<file path="src/rtl/csi2_pkg.sv">
// Shared CSI-2 definitions: short-packet data types, frame FSM states and
// header field positions of the converter's first (header) beat.
package csi2_pkg;

    localparam logic [5:0] DT_FS = 6'h00;
    localparam logic [5:0] DT_FE = 6'h01;

    localparam int HDR_DT_LSB = 0;
    localparam int HDR_DT_W   = 6;
    localparam int HDR_VC_LSB = 6;
    localparam int HDR_VC_W   = 2;
    localparam int HDR_WC_LSB = 8;
    localparam int HDR_WC_W   = 16;

    typedef enum logic [1:0] {
        ST_IDLE    = 2'd0,
        ST_WAIT_FS = 2'd1,
        ST_RUN     = 2'd2,
        ST_STOP    = 2'd3
    } csi2_frame_state_t;

    function automatic logic [HDR_DT_W-1:0] hdr_dt(input logic [31:0] d);
        return d[HDR_DT_LSB +: HDR_DT_W];
    endfunction

    function automatic logic [HDR_VC_W-1:0] hdr_vc(input logic [31:0] d);
        return d[HDR_VC_LSB +: HDR_VC_W];
    endfunction

    function automatic logic [HDR_WC_W-1:0] hdr_wc(input logic [31:0] d);
        return d[HDR_WC_LSB +: HDR_WC_W];
    endfunction

endpackage

</file>
<file path="src/rtl/csi2_frame_ctrl_if.sv">
// Packet tap between the CSI-2-to-AXI4-Stream converter output and the
// frame controller. No tready: the controller only observes the stream.
interface csi2_frame_ctrl_if;
    logic        tvalid;
    logic [31:0] tdata;
    logic        tlast;

    modport master (output tvalid, output tdata, output tlast);
    modport slave  (input  tvalid, input  tdata, input  tlast);
endinterface

</file>
<file path="src/rtl/csi2_sat_cnt.sv">
// Saturating up-counter with synchronous clear; clear wins over increment.
module csi2_sat_cnt #(
    parameter int WIDTH = 16
) (
    input  logic             clk_i,
    input  logic             srst_i,
    input  logic             clr_i,
    input  logic             inc_i,
    output logic [WIDTH-1:0] cnt_o
);

    // Count up until all-ones, then hold; reset and clear both force zero.
    always_ff @(posedge clk_i) begin
        if (srst_i || clr_i) begin
            cnt_o <= '0;
        end else if (inc_i && (cnt_o != '1)) begin
            cnt_o <= cnt_o + 1'b1;
        end
    end

endmodule

</file>
<file path="src/rtl/csi2_frame_ctrl.sv">
// Frame-level capture controller: gates the converter enable so capture
// starts and stops on frame boundaries, and keeps frame/error statistics.
module csi2_frame_ctrl
    import csi2_pkg::*;
#(
    parameter logic [1:0]  VC        = 2'd0,
    parameter int          CNT_WIDTH = 16,
    parameter logic [23:0] TIMEOUT   = 24'd10_000_000
) (
    input  logic                 clk_i,
    input  logic                 srst_i,
    input  logic                 run_i,
    input  logic                 cnt_clr_i,
    csi2_frame_ctrl_if.slave     pkt,
    input  logic                 phy_err_i,
    output logic                 enable_o,
    output logic                 frame_active_o,
    output logic                 frame_start_o,
    output logic                 frame_end_o,
    output logic                 sync_err_o,
    output logic [15:0]          frame_num_o,
    output logic [CNT_WIDTH-1:0] frame_cnt_o,
    output logic [CNT_WIDTH-1:0] err_cnt_o,
    output logic [1:0]           state_o
);

    csi2_frame_state_t state_q, state_d;
    logic              first_beat_q;
    logic [23:0]       wd_q, wd_d;
    logic [15:0]       frame_num_d;
    logic              start_d, end_d, sync_d;
    logic              hdr, is_fs, is_fe, wd_hit;

    // A beat is a packet header when it follows a tlast (or reset).
    assign hdr    = pkt.tvalid && first_beat_q;
    assign is_fs  = hdr && (hdr_dt(pkt.tdata) == DT_FS) && (hdr_vc(pkt.tdata) == VC);
    assign is_fe  = hdr && (hdr_dt(pkt.tdata) == DT_FE) && (hdr_vc(pkt.tdata) == VC);
    assign wd_hit = (TIMEOUT != 24'd0) && (wd_q == TIMEOUT);

    // Next-state and pulse decode; FE beats FS beats watchdog inside a frame.
    always_comb begin
        state_d     = state_q;
        wd_d        = wd_q;
        frame_num_d = frame_num_o;
        start_d     = 1'b0;
        end_d       = 1'b0;
        sync_d      = 1'b0;
        case (state_q)
            ST_IDLE: begin
                if (run_i) state_d = ST_WAIT_FS;
            end
            ST_WAIT_FS: begin
                if (!run_i) begin
                    state_d = ST_STOP;
                end else if (is_fs) begin
                    state_d     = ST_RUN;
                    start_d     = 1'b1;
                    frame_num_d = hdr_wc(pkt.tdata);
                    // The FS beat cycle is the first counted frame cycle.
                    wd_d        = 24'd1;
                end
            end
            ST_RUN: begin
                if (is_fe) begin
                    end_d   = 1'b1;
                    state_d = run_i ? ST_WAIT_FS : ST_STOP;
                end else if (is_fs) begin
                    // Missing FE: resynchronise on the new frame.
                    sync_d      = 1'b1;
                    start_d     = 1'b1;
                    frame_num_d = hdr_wc(pkt.tdata);
                    wd_d        = 24'd1;
                end else if (wd_hit) begin
                    sync_d  = 1'b1;
                    state_d = ST_WAIT_FS;
                end else if (wd_q != '1) begin
                    wd_d = wd_q + 24'd1;
                end
            end
            default: begin
                state_d = ST_IDLE;
            end
        endcase
    end

    // State, header tracking and registered outputs.
    always_ff @(posedge clk_i) begin
        if (srst_i) begin
            state_q        <= ST_IDLE;
            first_beat_q   <= 1'b1;
            wd_q           <= '0;
            frame_num_o    <= '0;
            frame_start_o  <= 1'b0;
            frame_end_o    <= 1'b0;
            sync_err_o     <= 1'b0;
            enable_o       <= 1'b0;
            frame_active_o <= 1'b0;
        end else begin
            state_q        <= state_d;
            if (pkt.tvalid) first_beat_q <= pkt.tlast;
            wd_q           <= wd_d;
            frame_num_o    <= frame_num_d;
            frame_start_o  <= start_d;
            frame_end_o    <= end_d;
            sync_err_o     <= sync_d;
            enable_o       <= (state_d == ST_WAIT_FS) || (state_d == ST_RUN);
            frame_active_o <= (state_d == ST_RUN);
        end
    end

    assign state_o = state_q;

    csi2_sat_cnt #(.WIDTH(CNT_WIDTH)) u_frame_cnt (
        .clk_i  (clk_i),
        .srst_i (srst_i),
        .clr_i  (cnt_clr_i),
        .inc_i  (end_d),
        .cnt_o  (frame_cnt_o)
    );

    // PHY and sync errors in the same cycle count once.
    csi2_sat_cnt #(.WIDTH(CNT_WIDTH)) u_err_cnt (
        .clk_i  (clk_i),
        .srst_i (srst_i),
        .clr_i  (cnt_clr_i),
        .inc_i  (sync_d || phy_err_i),
        .cnt_o  (err_cnt_o)
    );

endmodule

</file>
<file path="src/flat_wrapper.sv">
// flat-port wrapper written by rule: the top's interface ports become plain ports
module csi2_frame_ctrl_flat import csi2_pkg::*;
#(
    parameter logic [1:0]  VC        = 2'd0,
    parameter int          CNT_WIDTH = 16,
    parameter logic [23:0] TIMEOUT   = 24'd10_000_000
)
  (clk_i, srst_i, run_i, cnt_clr_i, phy_err_i, enable_o, frame_active_o, frame_start_o, frame_end_o, sync_err_o, frame_num_o, frame_cnt_o, err_cnt_o, state_o, pkt_tvalid, pkt_tdata, pkt_tlast);
  csi2_frame_ctrl_if pkt_i ();
  input  logic clk_i;
  input  logic srst_i;
  input  logic run_i;
  input  logic cnt_clr_i;
  input  logic phy_err_i;
  output logic enable_o;
  output logic frame_active_o;
  output logic frame_start_o;
  output logic frame_end_o;
  output logic sync_err_o;
  output logic [15:0] frame_num_o;
  output logic [CNT_WIDTH-1:0] frame_cnt_o;
  output logic [CNT_WIDTH-1:0] err_cnt_o;
  output logic [1:0] state_o;
  input wire logic [$bits(pkt_i.tvalid)-1:0] pkt_tvalid;
  input wire logic [$bits(pkt_i.tdata)-1:0] pkt_tdata;
  input wire logic [$bits(pkt_i.tlast)-1:0] pkt_tlast;
  assign pkt_i.tvalid = pkt_tvalid;
  assign pkt_i.tdata = pkt_tdata;
  assign pkt_i.tlast = pkt_tlast;
  csi2_frame_ctrl #(.VC(VC), .CNT_WIDTH(CNT_WIDTH), .TIMEOUT(TIMEOUT)) u_core (.clk_i(clk_i), .srst_i(srst_i), .run_i(run_i), .cnt_clr_i(cnt_clr_i), .pkt(pkt_i), .phy_err_i(phy_err_i), .enable_o(enable_o), .frame_active_o(frame_active_o), .frame_start_o(frame_start_o), .frame_end_o(frame_end_o), .sync_err_o(sync_err_o), .frame_num_o(frame_num_o), .frame_cnt_o(frame_cnt_o), .err_cnt_o(err_cnt_o), .state_o(state_o));
endmodule
</file>
<file path="config.mk">
export PLATFORM = ihp-sg13g2
export DESIGN_NAME = csi2_frame_ctrl_flat
export DESIGN_NICKNAME = d
export VERILOG_FILES = /design/src/rtl/csi2_pkg.sv /design/src/rtl/csi2_frame_ctrl_if.sv /design/src/rtl/csi2_sat_cnt.sv /design/src/rtl/csi2_frame_ctrl.sv /design/src/flat_wrapper.sv
export SDC_FILE = /design/constraint.sdc
export NUM_CORES = 1
export LEC_CHECK = 0
export BUFFER_PORTS_ARGS = -buffer_cell sg13g2_buf_1
export CAP_MARGIN = 0
export CORE_MARGIN = 20
export CORE_UTILIZATION = 45
export CTS_BUF_LIST = sg13g2_buf_8
export DETAILED_ROUTE_END_ITERATION = 12
export GPL_TIMING_DRIVEN = 1
export PLACE_DENSITY = 0.68
export SYNTH_ARGS = -nofsm -noshare
export SYNTH_HDL_FRONTEND = slang
export SYNTH_SLANG_ARGS = --single-unit
</file>
<file path="constraint.sdc">
create_clock -name clk_i -period 1.97 [get_ports clk_i]
set_input_delay 0.4925 -clock clk_i [delete_from_list [all_inputs] [get_ports clk_i]]
set_output_delay 0.4925 -clock clk_i [all_outputs]
set_load 0.05 [all_outputs]
</file>
==> results of run 1 <==
==> worst max-delay path: stages (launching register included) <==
cell and delay (ns):
dfrbpq_1 0.26, nand4_1 0.30, nor4_2 0.21, a21oi_1 0.16, a221oi_1 0.21, buf_2 0.18
buf_1 0.12, o21ai_1 0.08, o21ai_1 0.05
==> cells in the mapped netlist, types with 6 or more instances <==
cell       n  area share, %
buf_1     18            1.6
and2_1     8           0.90
nor2_1    56            5.0
nand3_1   22            2.5
nor3_1    11            1.2
a21oi_1   49            5.5
inv_1     25            1.7
buf_2      8           0.90
xnor2_1    8            1.4
or3_1     12            1.9
nand4_1   21            2.8
buf_8      6            1.8
buf_4      6            1.1
nand2_1   66            5.9
dfrbpq_1  80             49
o21ai_1   44            4.9
xor2_1     6            1.1
nand2b_1   6           0.67
or2_1     11            1.2
and4_1     8            1.4
nor4_1     9            1.2
==> sequential cells by signal, indices dropped and copies added, names as in the netlist, 2 cells and up <==
signal,cells
u_core.wd_q,24
u_core.frame_num_o,16
u_core.u_err_cnt.cnt_o,16
u_core.u_frame_cnt.cnt_o,16
u_core.state_o,2
==> final cells by class <==
cell class	count	area [um^2]	share of cell area [%]
tie	80	580.6	6.147
sequential	80	3919	41.49
multi-input combinational	374	3585	37.96
timing repair buffer	113	823.7	8.721
inverter	25	136.1	1.441
clock buffer	17	401.0	4.245
==> cells by family (layout without fill, tap and decap cells) <==
logic type / after synthesis / after routing / synth area share, %
flip-flops: 80 / 80 / 48.51
AND/OR/NAND/NOR: 252 / 252 / 28.70
AO/OA/AOI/OAI: 105 / 105 / 12.49
other: 1 / 80 / 0.08983
multiplexers: 3 / 3 / 0.6737
buffers and inverters: 63 / 155 / 7.029
XOR/XNOR: 14 / 14 / 2.515
==> metal layers <==
metal | part of all wire, % | global-route usage, %
Metal5 | 0.40 | 0.09231
Metal4 | 2.3 | 0
Metal2 | 55 | 18.72
Metal3 | 42 | 10.76
==> where the power goes <==
part | total, W | internal, W | switching, W
clock | 0.00105 | 0.000627 | 0.000420
sequential | 0.00221 | 0.00221 | 0.00000696
combinational | 0.000114 | 0.0000347 | 0.0000789
total | 0.00338 | 0.00287 | 0.000506
==> worst max-delay path by stage <==
stage                                  from                                       to
3_5_place_dp                   pkt_tdata[2]       u_core.frame_num_o[7]$_SDFFE_PP0P_
4_1_cts                        pkt_tdata[2]       u_core.frame_num_o[7]$_SDFFE_PP0P_
2_1_floorplan                  pkt_tdata[2]  u_core.u_err_cnt.cnt_o[11]$_SDFFE_PP0P_
3_3_place_gp                   pkt_tdata[2]       u_core.frame_num_o[7]$_SDFFE_PP0P_
5_1_grt        u_core.state_o[1]$_SDFF_PP0_             u_core.wd_q[12]$_SDFFE_PP0P_
6_report       u_core.wd_q[11]$_SDFFE_PP0P_             u_core.wd_q[21]$_SDFFE_PP0P_
==> metrics by stage <==
step / setup WS (ns) / cell area (um^2) / instances / hold WS [ns]
floorplan: 0.2510 / 8653 / 597 / 0.2754
global placement: 0.1188 / 9045 / 672 / 0.2810
detailed placement: 0.07377 / 9045 / 672 / 0.2881
CTS: 0.3042 / 9446 / 689 / 0.2962
global route: 0.1842 / 9446 / 689 / 0.3122
finish: 0.2935 / 9446 / 689 / 0.2932
==> flow_metrics.tcl, run 1 <==
set metrics [dict create \
    postRouteAntennaNets 0 \
    max_slew_margin_pct 84.49 \
    die_y_um 174.0 \
    fin_setup_tns_ns 0 \
    reg2reg_to "u_core.wd_q[21]$_SDFFE_PP0P_" \
    root_buffer "buf_8" \
    layout_commonest_cell "buf_1" \
    hp-class "reg2reg" \
    h-tree-depth 4 \
    ys_types 36 \
    grt_pass1_wl_um 25450 \
    wl_metal2_um 8620 \
    max-cap-violations 0 \
    core.rowCount 34 \
    r2r-start "u_core.wd_q[11]$_SDFFE_PP0P_" \
    crit_fanout 8 \
    area_growth_pct 16.91 \
    vias 3892 \
    end_kind "flop" \
    critPathRequiredTime_ns 2.06 \
    cts_setup_buffers 0 \
    slew_viol_final 0 \
    drive_gt1_share_pct 4.499 \
    antenna_found_initial 0 \
    dr.pass1.iters 4 \
    r2r_slack_ns 0.29 \
    vias_per_cell 5.649 \
    grt_pass1_vias 4024 \
    start_kind "flop" \
    power_leakage_nw 509.0 \
    tightestPinTransition_ns 0.3889 \
    taps 0 \
    die_area_mm2 0.03027 \
    io_pins 94 \
    detail_route.wl_per_cell_um 22.60 \
    min_from "u_core.frame_num_o[15]$_SDFFE_PP0P_" \
    syn_inst 518 \
    status "complete, but fails checks" \
    finalCritPeriodShare_pct 85.10 \
    core-area_mm2 0.01715 \
    drt_wl_total_um 15570 \
    arrival_ns 1.77 \
    fin_crit_ns 1.677 \
    min_to "u_core.frame_num_o[15]$_SDFFE_PP0P_" \
    ys.flop_type "dfrbpq_1" \
    synth-seq-cells 80 \
    critical_path_class "reg2reg" \
    wl_metal3_um 6530 \
    initial_core_util_pct 47.11 \
    clk_latency_ns 0.23 \
    path_clk_slew_ns 0.03 \
    die_x_um 174.0 \
    synth_area_per_cell_um2 15.60 \
    final_nets 730 \
    drv_fanout 1 \
    clock_path_buffers 2 \
    total_power_w 0.003375 \
    cts_hold_buf 0 \
    fin_skew_ns 0.007472 \
    cts_tree "done" \
    hold_depth 2 \
    finalHoldViolCount 0 \
    drtIter0Drc 196 \
    fmax_ghz 0.5965 \
    reg2reg_depth 8 \
    rsz0062_at_grt "no" \
    gp_congestion 0.5646 \
    grt_max_degree 17 \
    setup_viol 0 \
    ys.warnings.count 1 \
    port_buffers 85 \
    cts.sinks 80 \
    yosysSeqAreaShare_pct 48.51 \
    grtUsageTotal_pct 7.165 \
    wl_metal4_um 359 \
    fillCellCount 1005 \
    grt_remaining_overflow 0 \
    syn_area_mm2 0.008080 \
    violations "fanout limit" \
    fin_util_pct 55.08 \
    numCtsBuffers 17 \
    antenna_cells 0 \
    power_density_mw_per_mm2 357.3 \
    drc 0 \
    cts.repair.resized 0 \
    dp.final_hpwl_um 12340 \
    ir_drop_v 0.005640 \
    mostFrequentLayoutCells "buf_1, dfrbpq_1, tiehi" \
]
(Power assumes the default switching activity.)
==> inputs of run 2 (changes only) <==
--- a/config.mk
+++ b/config.mk
@@ -7,12 +7,12 @@
 export LEC_CHECK = 0
 export BUFFER_PORTS_ARGS = -buffer_cell sg13g2_buf_1
 export CAP_MARGIN = 0
-export CORE_MARGIN = 20
 export CORE_UTILIZATION = 45
-export CTS_BUF_LIST = sg13g2_buf_8
+export CTS_BUF_LIST = sg13g2_buf_16
 export DETAILED_ROUTE_END_ITERATION = 12
 export GPL_TIMING_DRIVEN = 1
 export PLACE_DENSITY = 0.68
 export SYNTH_ARGS = -nofsm -noshare
 export SYNTH_HDL_FRONTEND = slang
 export SYNTH_SLANG_ARGS = --single-unit
+export TNS_END_PERCENT = 10
==> run 2 against run 1 <==
Compared with the run above: sequential cell count unchanged; the flow still finishes with violations (fanout limit); largest cell class unchanged; maximum frequency up 1.6%; combinational power about the same; wire length down 5.2%; sequential share of layout area down 1.7 points; largest power group unchanged.
==> flow_metrics.tcl, run 2 (synthesized netlist as in run 1, its figures left out) <==
set metrics [dict create \
    clk_latency_ns 0.22 \
    power_density_mw_per_mm2 414.4 \
    dp.final_hpwl_um 11700 \
    drt_wl_total_um 14760 \
    port_buffers 85 \
    grt_remaining_overflow 0 \
    total_power_w 0.004082 \
    antenna_cells 0 \
    drtIter0Drc 220 \
    vias 3889 \
    cts_setup_buffers 0 \
    power_leakage_nw 534.2 \
    max-cap-violations 0 \
    critPathRequiredTime_ns 2.06 \
    slew_viol_final 0 \
    rsz0062_at_grt "no" \
    initial_core_util_pct 45.77 \
    mostFrequentLayoutCells "buf_1, dfrbpq_1, tiehi" \
    start_kind "input pin" \
    die_area_mm2 0.02856 \
    seqPwrFrac_pct 54.3 \
    tightestPinTransition_ns 0.3620 \
    reg2reg_depth 8 \
    hp-class "reg2reg" \
    r2r_slack_ns 0.35 \
    cts.sinks 80 \
    fin_setup_tns_ns 0 \
    largest_reg_flops 24 \
    setup_viol 0 \
    crit_chain "buf_1 -> or4_1 -> nor4_2 -> buf_1 -> nor2_1 -> and3_1 -> buf_1 -> a21oi_1 -> nor2_1" \
    die_x_um 169.0 \
    pwr-share-clk_pct 42.8 \
    cp_top_family "simple AND/OR/NAND/NOR gates" \
    fin_cells 689 \
    r2r-start "u_core.wd_q[11]$_SDFFE_PP0P_" \
    gp_congestion 0.5016 \
    taps 0 \
    wl_metal2_um 8136 \
    drc 0 \
    fmax_ghz 0.6058 \
    grtUsageTotal_pct 7.211 \
    root_buffer "buf_16" \
    core.rowCount 35 \
    dr.pass1.iters 4 \
    io_pins 94 \
    cts_hold_buf 0 \
    drive_gt1_share_pct 4.935 \
    crit_fanout 8 \
    status "complete, but fails checks" \
    postRouteAntennaNets 0 \
    grt_pass1_vias 3900 \
    core-area_mm2 0.01765 \
    cts_tree "done" \
    max_slew_margin_pct 85.56 \
    grt_max_degree 17 \
    post-place-cells 672 \
    final_nets 730 \
    antenna_found_initial 0 \
    end_kind "flop" \
    wl_metal3_um 6332 \
    finalCritPeriodShare_pct 83.80 \
    area_growth_pct 21.92 \
    numCtsBuffers 17 \
    clock_path_buffers 2 \
    die_y_um 169.0 \
    comb_power_share_pct 2.8 \
    path_depth 9 \
    p_int_w 0.003489 \
    cp_slowest_stage_delay_ns 0.28 \
    h-tree-depth 4 \
    critical_path_class "in2reg" \
    drv_fanout 1 \
    detail_route.wl_per_cell_um 21.42 \
    path_clk_slew_ns 0.02 \
    fin_crit_ns 1.651 \
    grt_pass1_wl_um 24190 \
    cpMostUsedCell "buf_1" \
    fin_skew_ns 0.02472 \
    arrival_ns 1.74 \
    cpMaxStageDelayCell "or4_1" \
    switching_share_pct 14.53 \
    hold_depth 2 \
    reg2reg_to "u_core.wd_q[15]$_SDFFE_PP0P_" \
    min_from "u_core.frame_num_o[12]$_SDFFE_PP0P_" \
    crit_buf_inv 3 \
    cts.repair.resized 0 \
    wl_metal4_um 282 \
    p_sw_w 0.0005930 \
    ir_drop_v 0.01739 \
    regMostFlops "u_core.wd_q" \
    violations "fanout limit" \
    min_to "u_core.frame_num_o[12]$_SDFFE_PP0P_" \
    finalHoldViolCount 0 \
    layout_commonest_cell "buf_1" \
    vias_per_cell 5.644 \
]
-- run 2: cell type report --
type                       count  area (um^2)
tie                           80        580.6
sequential                    80         3919
clock buffer                  17        771.1
fill                         982         7804
multi-input combinational    374         3585
inverter                      25        136.1
timing repair buffer         113        858.2
-- run 2: metal layers --
metal,track usage [%],vias up,part of all wire [%]
Metal3,10.91,76,43
Metal4,0,2,1.9
Metal5,0,-,0.047
Metal2,18.84,1703,55
Metal1,-,2108,-
-- run 2: worst max-delay path by stage --
| stage | from | endpoint | slack, ns |
|---|---|---|---|
| after global routing | u_core.state_o[1]$_SDFF_PP0_ | u_core.wd_q[12]$_SDFFE_PP0P_ | 0.14 |
| after global placement | pkt_tdata[2] | u_core.wd_q[7]$_SDFFE_PP0P_ | 0.15 |
| after floorplan | pkt_tdata[2] | u_core.u_err_cnt.cnt_o[11]$_SDFFE_PP0P_ | 0.25 |
| final | pkt_tdata[2] | u_core.wd_q[8]$_SDFFE_PP0P_ | 0.32 |
| after CTS | pkt_tdata[2] | u_core.wd_q[8]$_SDFFE_PP0P_ | 0.33 |
| after detailed placement | pkt_tdata[2] | u_core.wd_q[8]$_SDFFE_PP0P_ | 0.10 |
-- run 2: worst min-delay path: cells and delay by family (launching register included) --
family | cells | cell delay (ns)
and+or+nand+nor | 1 | 0.03
AOI/OAI and AO/OA | 1 | 0.05
DFF | 1 | 0.17
-- run 2: power groups by stage --
stage	logic [W]	clock network (W)	registers, W
2_1_floorplan	0.0000780	0	0.00224
3_3_place_gp	0.000112	0	0.00223
3_5_place_dp	0.000113	0	0.00223
4_1_cts	0.000114	0.00178	0.00222
5_1_grt	0.000130	0.00185	0.00222
6_report	0.000116	0.00175	0.00222
-- run 2: metrics by stage --
stage | area, um^2 | hold slack (ns) | utilization, % | setup WS, ns
floorplan | 8653 | 0.2754 | - | 0.2510
global placement | 9079 | 0.2811 | 51.43 | 0.1462
detailed placement | 9079 | 0.2863 | 51.43 | 0.1033
CTS | 9850 | 0.2931 | 55.80 | 0.3270
global route | 9850 | 0.3050 | 55.80 | 0.1380
finish | 9850 | 0.2905 | 55.80 | 0.3192
